$ cat config.mk
export PLATFORM = ihp-sg13g2
export DESIGN_NAME = pm_arbiter
export DESIGN_NICKNAME = d
export VERILOG_FILES = /design/src/rtl/pm_arbiter.sv
export SDC_FILE = /design/constraint.sdc
export NUM_CORES = 1
export LEC_CHECK = 0
export BUFFER_PORTS_ARGS = -buffer_cell sg13g2_buf_2
export CAP_MARGIN = 5
export CORE_UTILIZATION = 50
export DETAILED_ROUTE_END_ITERATION = 8
export GPL_TIMING_DRIVEN = 0
export PLACE_DENSITY = 0.88
export SYNTH_ARGS = -nofsm -noshare
export SYNTH_HDL_FRONTEND = slang
export SYNTH_SLANG_ARGS = --single-unit
$ cat constraint.sdc
create_clock -name clk -period 5.2 [get_ports clk]
set_input_delay 0.26 -clock clk [delete_from_list [all_inputs] [get_ports clk]]
set_output_delay 0.26 -clock clk [all_outputs]
set_load 0.005 [all_outputs]
$ cat src/rtl/pm_arbiter.sv
// Round-robin arbiter that shares one pm32 multiplier among NREQ requesters.
// Each grant runs one LOAD/START/BUSY/RESP sequence on the multiplier.
module pm_arbiter #(
  parameter int SIZE    = 32,
  parameter int NREQ    = 4,
  parameter int TIMEOUT = 2 * SIZE + 8
) (
  input  logic                   clk,
  input  logic                   rst,
  input  logic [NREQ-1:0]        req,
  input  logic [NREQ*SIZE-1:0]   req_mc,
  input  logic [NREQ*SIZE-1:0]   req_mp,
  output logic [NREQ-1:0]        gnt,
  output logic [NREQ-1:0]        rsp_valid,
  input  logic [NREQ-1:0]        rsp_ack,
  output logic [2*SIZE-1:0]      rsp_p,
  output logic                   rsp_err,
  output logic                   busy,
  output logic                   pm_rst,
  output logic                   pm_start,
  output logic [SIZE-1:0]        pm_mc,
  output logic [SIZE-1:0]        pm_mp,
  input  logic [2*SIZE-1:0]      pm_p,
  input  logic                   pm_done,
  output logic [2:0]             state_dbg
);

  localparam int IW = (NREQ > 1) ? $clog2(NREQ) : 1;
  localparam int CW = $clog2(TIMEOUT + 1);

  // Handshakes: req is held with its operands until the one-cycle gnt pulse;
  // rsp_valid[id] is held with rsp_p/rsp_err until rsp_ack[id] is seen high on
  // a rising edge, at which point the transfer completes.
  typedef enum logic [2:0] {
    S_IDLE  = 3'd0,
    S_LOAD  = 3'd1,
    S_START = 3'd2,
    S_BUSY  = 3'd3,
    S_RESP  = 3'd4
  } state_t;

  state_t            state, state_n;
  logic [IW-1:0]     ptr, ptr_n;
  logic [IW-1:0]     id, id_n;
  logic [IW-1:0]     sel_id, rr_idx;
  logic              found;
  logic [CW-1:0]     cnt, cnt_n;
  logic [NREQ-1:0]   gnt_n, rsp_valid_n;
  logic [2*SIZE-1:0] rsp_p_n;
  logic              rsp_err_n, busy_n, pm_rst_n, pm_start_n;
  logic [SIZE-1:0]   mc_n, mp_n;

  assign state_dbg = state;

  // First requester at or after ptr, wrapping modulo NREQ.
  always_comb begin
    found  = 1'b0;
    sel_id = '0;
    rr_idx = '0;
    for (int j = 0; j < NREQ; j++) begin
      rr_idx = IW'((int'(ptr) + j) % NREQ);
      if (!found && req[rr_idx]) begin
        found  = 1'b1;
        sel_id = rr_idx;
      end
    end
  end

  // Registered outputs take the value that belongs to the state being entered.
  always_comb begin
    state_n     = state;
    ptr_n       = ptr;
    id_n        = id;
    cnt_n       = cnt;
    gnt_n       = '0;
    rsp_valid_n = rsp_valid;
    rsp_p_n     = rsp_p;
    rsp_err_n   = rsp_err;
    pm_rst_n    = pm_rst;
    pm_start_n  = 1'b0;
    mc_n        = pm_mc;
    mp_n        = pm_mp;
    case (state)
      S_IDLE: begin
        pm_rst_n = 1'b1;
        if (found) begin
          gnt_n   = NREQ'(1) << sel_id;
          id_n    = sel_id;
          mc_n    = req_mc[sel_id*SIZE +: SIZE];
          mp_n    = req_mp[sel_id*SIZE +: SIZE];
          ptr_n   = (sel_id == IW'(NREQ - 1)) ? '0 : sel_id + IW'(1);
          state_n = S_LOAD;
        end
      end
      S_LOAD: begin
        pm_rst_n   = 1'b0;
        pm_start_n = 1'b1;
        state_n    = S_START;
      end
      S_START: begin
        cnt_n   = '0;
        state_n = S_BUSY;
      end
      S_BUSY: begin
        if (pm_done) begin
          rsp_p_n     = pm_p;
          rsp_err_n   = 1'b0;
          rsp_valid_n = NREQ'(1) << id;
          state_n     = S_RESP;
        end else if (cnt == CW'(TIMEOUT - 1)) begin
          rsp_p_n     = '0;
          rsp_err_n   = 1'b1;
          rsp_valid_n = NREQ'(1) << id;
          state_n     = S_RESP;
        end else begin
          cnt_n = cnt + CW'(1);
        end
      end
      S_RESP: begin
        if (rsp_ack[id]) begin
          rsp_valid_n = '0;
          pm_rst_n    = 1'b1;
          state_n     = S_IDLE;
        end
      end
      default: begin
        pm_rst_n = 1'b1;
        state_n  = S_IDLE;
      end
    endcase
    busy_n = (state_n != S_IDLE);
  end

  always_ff @(posedge clk or posedge rst) begin
    if (rst) state <= S_IDLE;
    else     state <= state_n;
  end

  always_ff @(posedge clk or posedge rst) begin
    if (rst) begin
      ptr       <= '0;
      id        <= '0;
      cnt       <= '0;
      gnt       <= '0;
      rsp_valid <= '0;
      rsp_p     <= '0;
      rsp_err   <= 1'b0;
      busy      <= 1'b0;
      pm_rst    <= 1'b1;
      pm_start  <= 1'b0;
      pm_mc     <= '0;
      pm_mp     <= '0;
    end else begin
      ptr       <= ptr_n;
      id        <= id_n;
      cnt       <= cnt_n;
      gnt       <= gnt_n;
      rsp_valid <= rsp_valid_n;
      rsp_p     <= rsp_p_n;
      rsp_err   <= rsp_err_n;
      busy      <= busy_n;
      pm_rst    <= pm_rst_n;
      pm_start  <= pm_start_n;
      pm_mc     <= mc_n;
      pm_mp     <= mp_n;
    end
  end

endmodule

==> reports/results.txt, run 1 <==
WHS Path Cells: 3
Synthesis-to-layout area growth: 42.7%
HPWL Detailed: 44900 um
First-pass GRT wire length: 78900 um
Max Cap Violations: 0
CP most frequent cell: buf_1
Max Fclk: 0.472 GHz
Yosys reg bits: 154
Leak: 725 nW
Wire length per cell: 34.9 um
Pwr Total: 6.01 mW
Starting DRC count in detailed routing: 822
Crit-path cells: buf_2, buf_1, nor2b_2, a21oi_1, a221oi_1, buf_2, buf_8, buf_1, buf_8, buf_1, mux2_1, a22oi_1
Total Die Area: 0.0446 mm^2
Slew Viols, Final: 0
NumNets Final: 1915
Total GRT Usage: 16.0%
Via Count: 10094
Hold crit path type: input port to flip-flop
Top layer in use: Metal5
Share of cells above drive strength 1: 36.5%
Final min period: 2.12 ns
Clk buf depth: 3
Number of global-route vias before repair: 10028
Hold Buf Count CTS: 0
Synthesized instance count: 951
Crit share post-route: 40.7%
Tap cells: 0
Startpoint types: flip-flop
TritonRoute pass-1 iters: 5
Metal3 routed WL: 26300 um
I/O Pins: 474
Unique masters post-synth: 29
Slew HR: 85.7%
Rows: 46
Initial Util: 50.8%
Clk slew on worst S/H paths: 0.03 ns
IO Port Bufs: 472
Critical Path AT: 2.35 ns
CP required: 5.43 ns
Outcome: complete, but fails checks
Setup TNS: 0 ns
DRT antenna net count: 0
Violated checks: fanout limit
Fillers: 1323
PostCTS Resize Cnt: 0
Cell Pwr Density: 272 mW/mm^2
Buffers and inverters on the worst path: 7
Seq/Total Area, Yosys: 48.6%
TritonCTS Buffers: 49
Delay-heaviest family, CP: buffers and inverters
Ys Warns: 1
Least-Margin Pin Slew: 0.360 ns
Final Hold Fails: 0
Critical Path Slowest Stage Cell: buf_1
Endpoint class of the critical path: flip-flop
Clock Sinks: 154
Worst Skew: 0.00602 ns
Max-fanout violation count: 1
Chip height: 211 um
Core area: 0.0305 mm^2
Most common cell after layout, fill and taps aside: buf_2
Largest net degree at the start of global routing: 17
Mapped Avg Cell Area: 16.3 um^2
Routability cong.: 0.657
Worst R2R Path Depth: 12
Initial antenna violation count: 0
Vias per cell: 6.36
RSZ-0062 raised after global routing: no
H-Tree Depth: 5
Multi-input logic area: 0.00614 mm^2
Setup CP Type: flip-flop to flip-flop
Reg area: 0.00754 mm^2
Setup-failing EPs final: 0
Max rail drop VDD: 3790 uV
Metal2 wire length: 25000 um
CP Depth: 12
Root Buffer: buf_8
CTS tree: built
Die width: 211 um
Diode count: 0
DRC Markers: 0
Max FO, Critical Path: 8
Postcts setup bufs: 0
Metal4 WL post-DR: 4040 um
Post-Syn Nets: 1282
Clock latency at the later pin of the worst-skew pair: 0.37 ns
Most frequent cells in the layout: buf_2, o21ai_1, dfrbpq_1
Overflow after GRT: 0
Final wirelength: 55300 um
Syn Std Cell Area: 0.0155 mm^2
Largest stage delay, worst path: 0.27 ns
worst paths after layout:
| kind | from | to | slack [ns] |
|---|---|---|---|
| worst max-delay path | ptr[1]$_DFFE_PP0P_ | pm_mc[26]$_DFFE_PP0P_ | 3.08 |
| worst min-delay path | pm_p[42] | rsp_p[42]$_DFFE_PP0P_ | 0.05 |
| worst max register to register | ptr[1]$_DFFE_PP0P_ | pm_mc[26]$_DFFE_PP0P_ | 3.08 |
| worst min register to register | rsp_err$_DFFE_PP0P_ | rsp_err$_DFFE_PP0P_ | 0.28 |
| max in group asynchronous | rst | rsp_p[11]$_DFFE_PP0P_ | 3.98 |
| min in group asynchronous | rst | rsp_p[61]$_DFFE_PP0P_ | 0.45 |
metrics by stage:
step,cells,utilization [%],hold WS [ns],cell area (um^2),setup slack [ns]
after floorplan,951,-,0.269,15500,2.11
after global placement,1423,64.8,0.282,19800,1.06
after detailed placement,1528,67.3,0.279,20600,3.10
after CTS,1583,72.3,0.0324,22100,3.08
after global routing,1588,72.5,0.0311,22100,2.98
final,1588,72.5,0.0539,22100,3.08
flip-flops by register name, indices dropped and copies added (netlist names):
register	count
rsp_p	64
id	2
rsp_err	1
cnt	7
gnt	4
pm_mp	32
pm_rst	1
ptr	2
rsp_valid	4
pm_start	1
busy	1
pm_mc	32
state_dbg	3
power by group:
part           internal (mW)  switching (mW)
Combinational          0.982            1.16
Sequential              2.36           0.182
Clock                  0.915           0.423
worst reg2reg max path, delay by kind of cell, from the launching register on:
| kind | cells | stage delay (ns) |
|---|---|---|
| buf+inv | 7 | 1.15 |
| compound gates | 3 | 0.31 |
| mux | 1 | 0.26 |
| flops | 1 | 0.16 |
| simple gates | 1 | 0.11 |
cell usage after synthesis:
cell        n  area share [%]
o21ai_1   202              12
dfrbpq_1  154              49
inv_1     144             5.1
nand2_1    71             3.3
a221oi_1   70             6.5
mux2_1     70             8.2
a22oi_1    66             4.6
buf_1      39             1.8
buf_2      24             1.4
buf_4      18             1.7
nor2_1     18            0.84
nor3_1     13            0.76
buf_8      12             1.8
a21oi_1    11            0.64
nand2b_1    8            0.47
nor2b_1     4            0.23
or2_1       4            0.23
or3_1       4            0.33
nor2_2      3            0.21
nor4_1      3            0.21
and2_1      2            0.12
and4_1      2            0.19
nand3_1     2            0.12
nand4_1     2            0.14
a21o_1      1           0.082
a21oi_2     1           0.094
mux4_1      1            0.25
nor2b_2     1           0.082
or4_1       1           0.094
cell type report:
cell class / count / area share [%]
Sequential cell: 154 / 34.1
Multi-Input combinational cell: 560 / 27.8
Timing Repair Buffer: 582 / 23.0
Clock buffer: 49 / 6.80
Buffer: 93 / 4.72
Inverter: 144 / 3.54
Clock inverter: 6 / 0.148
logic make-up (layout without fill, tap and decap cells):
| kind of cell | count (synthesis) | in the layout | share of synthesized area, % |
|---|---|---|---|
| flip-flops | 154 | 154 | 48.6 |
| buffers and inverters | 237 | 874 | 11.8 |
| AO/OA/AOI/OAI | 351 | 351 | 23.8 |
| multiplexers | 71 | 71 | 8.43 |
| AND/OR/NAND/NOR | 138 | 138 | 7.35 |
routing by layer:
layer	global-route usage, %	vias to the layer above
Metal1	-	4758
Metal2	37.5	4758
Metal3	26.5	570
Metal4	1.32	8
Metal5	0	-
(Power assumes the default switching activity.)
==> run 2: changes to the inputs <==
- ABC_AREA: default -> 1
- CORE_UTILIZATION: 50 -> 44
- PLACE_DENSITY: 0.88 -> 0.82
- clock period: 5.2 -> 1.7 ns (I/O delays scaled with it)
==> run 2 against run 1 <==
The run ends with fanout limit, setup timing unresolved. Sequential share of layout area shrank 6.5 points. Die area grew 15%. Non-clock buffer count grew 152. Clock-buffer cell count is the same. Worst hold slack lost 0.037 ns. Area after synthesis grew 4.0%. Cell count grew 21%. Critical path depth grew 3.
==> reports/results.txt, run 2 <==
Placed inst area: 0.0211 mm^2
Total GRT Usage: 16.1%
Metal3 routed WL: 29600 um
Root Buffer: buf_8
Synthesized instance count: 1116
Routability cong.: 0.646
Syn Std Cell Area: 0.0161 mm^2
Total Die Area: 0.0513 mm^2
Pre-CTS setup slack: -0.864 ns
Diode count: 0
H-Tree Depth: 5
Vias per cell: 6.43
Metal3 Use GR: 24.8%
Die width: 226 um
Biggest regs: rsp_p (64), pm_mc (32), pm_mp (32)
Yosys reg bits: 154
Metal4 WL post-DR: 8210 um
Worst Skew: 0.00765 ns
DRC Markers: 0
Hold crit path type: input port to flip-flop
GR peak layer: Metal2
Outcome: complete, but fails checks
Unique masters post-synth: 27
Synth cell count leaders: nand2_1, nand3_1, dfrbpq_1
Worst setup margin: -0.110 ns
Clk buf depth: 3
Metal2 wire length: 32600 um
Via Count: 12373
First-pass GRT wire length: 92400 um
Seq/Total Area, Yosys: 46.8%
Synth area leaders: dfrbpq_1, nand3_1, nand2_1
Most instantiated library cell after synthesis: nand2_1
Rows: 50
Tap cells: 0
Largest net degree at the start of global routing: 17
Mapped Avg Cell Area: 14.5 um^2
Least-Margin Pin Slew: 0.279 ns
Clk slew on worst S/H paths: 0.03 ns
Most common cell after layout, fill and taps aside: buf_2
Share of the synthesized area in the top cell type: 46.8%
Max-fanout violation count: 1
NumNets Final: 2250
Final instance area: 0.0274 mm^2
Critical Path AT: 2.06 ns
Number of global-route vias before repair: 11556
Startpoint types: flip-flop
Violated checks: fanout limit, setup timing
Clock latency at the later pin of the worst-skew pair: 0.38 ns
Largest Register: rsp_p
RSZ-0062 raised after global routing: yes
Metal4 track demand over resource: 1.92%
Max reg flops: 64
Setup TNS: -2.21 ns
Setup CP Type: flip-flop to flip-flop
Share of cells above drive strength 1: 44.5%
Synthesis-to-layout area growth: 69.9%
TritonCTS Buffers: 49
Initial Util: 44.7%
HPWL Detailed: 44200 um
Fillers: 1302
Wire length per cell: 36.7 um
Overflow after GRT: 0
Final wirelength: 70500 um
Core area: 0.0361 mm^2
I/O Pins: 474
Leading area contributor after synthesis: dfrbpq_1
Layout Utilization: 75.9%
DRT antenna net count: 0
Ys flop type: dfrbpq_1
CTS tree: built
Starting DRC count in detailed routing: 1407
Final Hold Fails: 0
Clock Sinks: 154
GR Layer Usage Metal2: 39.4%
Slew HR: 88.9%
CP required: 1.95 ns
Max FO, Critical Path: 8
Post-Syn Nets: 1447
Max Cap Violations: 0
IO Port Bufs: 473
Chip height: 226 um
Most frequent cells in the layout: buf_2, nand3_1, nand2_1
Setup-failing EPs final: 60
Final min period: 1.81 ns
TritonRoute pass-1 iters: 5
Crit share post-route: 106%
Ys Warns: 1
Slew Viols, Final: 0
Endpoint class of the critical path: flip-flop
Max Fclk: 0.552 GHz
Initial antenna violation count: 0
## run 2: cell types whose count changed after synthesis, moves of 18 or more
cell	delta
nand3_1	+179
nand2_1	+135
o21ai_1	-129
mux2_1	-70
a221oi_1	-69
a22oi_1	-66
nor2_1	+60
inv_1	-51
nor2b_2	+43
nor2b_1	+40
a21oi_1	+39
nor2_2	+36
nand2b_1	+18
nor3_2	+18
## run 2: cells by family (layout without fill, tap and decap cells)
group | count (synthesis) | in the layout | share of synthesized area [%]
AND/OR/NAND/NOR | 664 | 664 | 36.6
buffers and inverters | 171 | 978 | 9.39
flip-flops | 154 | 154 | 46.8
AO/OA/AOI/OAI | 124 | 124 | 7.01
XOR/XNOR | 3 | 3 | 0.270
## run 2: layout make-up
| type | count | area [um^2] | share of cell area [%] |
|---|---|---|---|
| Sequential cell | 154 | 7550 | 27.5 |
| Clock inverter | 6 | 32.7 | 0.119 |
| Multi-Input combinational cell | 791 | 7510 | 27.4 |
| Buffer | 70 | 1250 | 4.58 |
| Clock buffer | 49 | 1500 | 5.49 |
| Timing Repair Buffer | 757 | 9000 | 32.9 |
| Inverter | 96 | 546 | 1.99 |
## run 2: final timing paths
path / slack, ns / cells after the start / start / end
min in group asynchronous: 0.28 / 4 / rst / pm_mp[3]$_DFFE_PP0P_
max reg2reg: -0.11 / 15 / ptr[0]$_DFFE_PP0P_ / pm_mp[15]$_DFFE_PP0P_
max: -0.11 / 15 / ptr[0]$_DFFE_PP0P_ / pm_mp[15]$_DFFE_PP0P_
min reg2reg: 0.29 / 2 / rsp_valid[3]$_DFFE_PP0P_ / rsp_valid[3]$_DFFE_PP0P_
min: 0.02 / 4 / req_mc[47] / pm_mc[15]$_DFFE_PP0P_
max in group asynchronous: 0.78 / 6 / rst / pm_mp[23]$_DFFE_PP0P_
## run 2: metrics by stage
| step | hold slack [ns] | std cells |
|---|---|---|
| floorplan | 0.184 | 1116 |
| global placement | 0.250 | 1589 |
| detailed placement | 0.256 | 1687 |
| CTS | 0.00114 | 1899 |
| global route | 0.000589 | 1923 |
| finish | 0.0171 | 1923 |
## run 2: worst max-delay path, cell delays in order, from the launching register on
cell	delay [ns]
dfrbpq_2	0.19
buf_8	0.08
buf_16	0.07
nor2_2	0.09
buf_1	0.10
nor3_2	0.05
buf_1	0.08
a21oi_2	0.07
nand2_1	0.07
nor2b_2	0.15
buf_2	0.18
buf_4	0.17
nand3_1	0.18
nand2_2	0.10
nor3_2	0.05
nor2b_2	0.05
## run 2: layer usage
metal	vias to the layer above	share of wire [%]
Metal4	28	12
Metal1	5334	-
Metal5	-	0.17
Metal2	5910	46
Metal3	1101	42
## run 2: what timing repair did
action / CTS / global route
endpoints found under the hold margin: 114 / 6
setup buffers: 8 / 22
endpoints found under the setup margin: 94 / 103
pin swaps: 16 / 76
resized for setup: 92 / 205
hold buffers: 150 / 7
Power of run 2 is not shown: default switching activity piles up to over one toggle a cycle in this logic, so the estimate is an artifact.
==> run 3: changes to the inputs <==
==> constraint.sdc (replaced) <==
create_clock -name clk -period 1.7 [get_ports clk]
set_input_delay 0.17 -clock clk [delete_from_list [all_inputs] [get_ports clk]]
set_output_delay 0.17 -clock clk [all_outputs]
set_load 0.005 [all_outputs]
==> run 3 against run 2 <==
The run still ends with fanout limit, setup timing unresolved. Non-clock buffer count down 80. Sequential share of layout area up 1.2 points. Largest cell class unchanged. Register-to-register slack about the same. Worst setup slack better by 0.011 ns. Highest routed layer unchanged. Die area unchanged.
==> reports/results.txt, run 3 (synthesis gave the netlist of run 2 again) <==
Outcome: complete, but fails checks
Violated checks: fanout limit, setup timing
Tap cells: 0
Core area: 0.0361 mm^2
Crit path from: ptr[0]$_DFFE_PP0P_
R2R Setup Slk: -0.1 ns
First-pass GRT wire length: 83200 um
Worst Skew: 0.0122 ns
Root Buffer: buf_8
Max FO, Critical Path: 8
Crit share post-route: 106%
Setup-failing EPs final: 45
I/O Pins: 474
DRT antenna net count: 0
Placed inst area: 0.0211 mm^2
Delay-heaviest family, CP: simple AND/OR/NAND/NOR gates
Reg-to-reg critical path endpoint: pm_mp[3]$_DFFE_PP0P_
Share of cells above drive strength 1: 48.1%
Diode count: 0
Via Count: 11097
Total Die Area: 0.0513 mm^2
Final wirelength: 61200 um
HPWL Detailed: 43400 um
Initial Util: 44.7%
TritonRoute pass-1 iters: 5
TritonCTS Buffers: 49
Buffers and inverters on the worst path: 7
Hold crit path type: input port to flip-flop
Max Cap Violations: 0
IO Port Bufs: 473
NumNets Final: 2170
CP required: 1.95 ns
Pre-CTS setup slack: -0.929 ns
Largest stage delay, worst path: 0.19 ns
Metal3 Use GR: 23.2%
GR peak layer: Metal2
Starting DRC count in detailed routing: 951
Largest Register: rsp_p
H-Tree Depth: 5
Synthesis-to-layout area growth: 62.9%
Reg-to-reg startpoint: ptr[0]$_DFFE_PP0P_
GR Layer Usage Metal2: 35.1%
CP endpoint: pm_mp[3]$_DFFE_PP0P_
Max reg flops: 64
Final instance area: 0.0263 mm^2
Vias per cell: 6.02
Slew HR: 88.4%
Final Hold Fails: 0
Clock Sinks: 154
Rows: 50
Metal4 track demand over resource: 0.828%
Most frequent cells in the layout: buf_2, nand3_1, dfrbpq_1
Wire length per cell: 33.2 um
Max Fclk: 0.556 GHz
Biggest regs: rsp_p (64), pm_mc (32), pm_mp (32)
Endpoint class of the critical path: flip-flop
Layout Utilization: 72.7%
Least-Margin Pin Slew: 0.291 ns
Routability cong.: 0.635
Number of global-route vias before repair: 10739
Die width: 226 um
Initial antenna violation count: 0
Startpoint types: flip-flop
Critical Path AT: 2.05 ns
Crit-path cells: buf_8, buf_16, xnor2_1, nor2_2, nor2_2, nand3_1, nand3_1, buf_4, nor2_2, buf_2, buf_16, buf_16, buf_1, nand2_2, nand2_2, nor3_2, nor2b_2
Critical Path Slowest Stage Cell: dfrbpq_2
RSZ-0062 raised after global routing: yes
Worst setup margin: -0.0994 ns
Clock latency at the later pin of the worst-skew pair: 0.38 ns
Most common cell after layout, fill and taps aside: buf_2
Setup CP Type: flip-flop to flip-flop
Overflow after GRT: 0
Chip height: 226 um
Clk buf depth: 3
Inst Count DP: 1688
CP Depth: 17
Max-fanout violation count: 1
CTS tree: built
Clk slew on worst S/H paths: 0.03 ns
DRC Markers: 0
Final min period: 1.80 ns
Largest net degree at the start of global routing: 17
Total GRT Usage: 14.5%
Post-route insts no fill: 1843
Slew Viols, Final: 0
Worst R2R Path Depth: 17
run 3: worst register-to-register path: stages (launching register included):
cell,delay (ns)
dfrbpq_2,0.19
buf_8,0.08
buf_16,0.07
xnor2_1,0.14
nor2_2,0.08
nor2_2,0.11
nand3_1,0.14
nand3_1,0.09
buf_4,0.12
nor2_2,0.03
buf_2,0.09
buf_16,0.10
buf_16,0.08
buf_1,0.08
nand2_2,0.03
nand2_2,0.06
nor3_2,0.14
nor2b_2,0.06
run 3: how the worst min path moves through the flow:
stage | slack, ns | endpoint | cells past startpoint | start
floorplan | 0.27 | rsp_p[0]$_DFFE_PP0P_ | 2 | pm_p[0]
global placement | 0.28 | rsp_valid[2]$_DFFE_PP0P_ | 2 | rsp_valid[2]$_DFFE_PP0P_
detailed placement | 0.28 | rsp_valid[2]$_DFFE_PP0P_ | 2 | rsp_valid[2]$_DFFE_PP0P_
CTS | 0.02 | rsp_p[32]$_DFFE_PP0P_ | 3 | pm_p[32]
global route | 0.05 | rsp_p[32]$_DFFE_PP0P_ | 3 | pm_p[32]
finish | 0.04 | rsp_p[32]$_DFFE_PP0P_ | 3 | pm_p[32]
run 3: what timing repair did:
item / 4_1_cts / 5_1_grt
pin swaps: 26 / 69
hold endpoints to repair: 63 / 0
hold buffers: 63 / 0
setup buffers: 12 / 29
cloned: 0 / 0
endpoints found under the setup margin: 105 / 116
gates resized for setup: 128 / 210
run 3: metrics by stage:
step	hold slack, ns	TNS [ns]
after floorplan	0.269	0
after global placement	0.278	0
after detailed placement	0.281	-47.00
after CTS	0.0206	-0.0497
after global routing	0.0456	-7.39
final	0.0353	-1.54
run 3: per-layer routing:
layer / up-vias / wire, um / share of wire [%]
Metal1: 5178 / - / -
Metal2: 5292 / 29900 / 49
Metal3: 607 / 27000 / 44
Metal4: 20 / 4050 / 6.6
Metal5: - / 210 / 0.34
run 3: cell type report:
cell class                 count  area (um^2)
fill                        1471         9840
timing repair buffer         676         7690
multi-input combinational    791         7620
buffer                        71         1330
clock buffer                  49         1500
sequential                   154         7550
inverter                      96          548
clock inverter                 6         32.7
Power of run 3 is left out for the same reason.
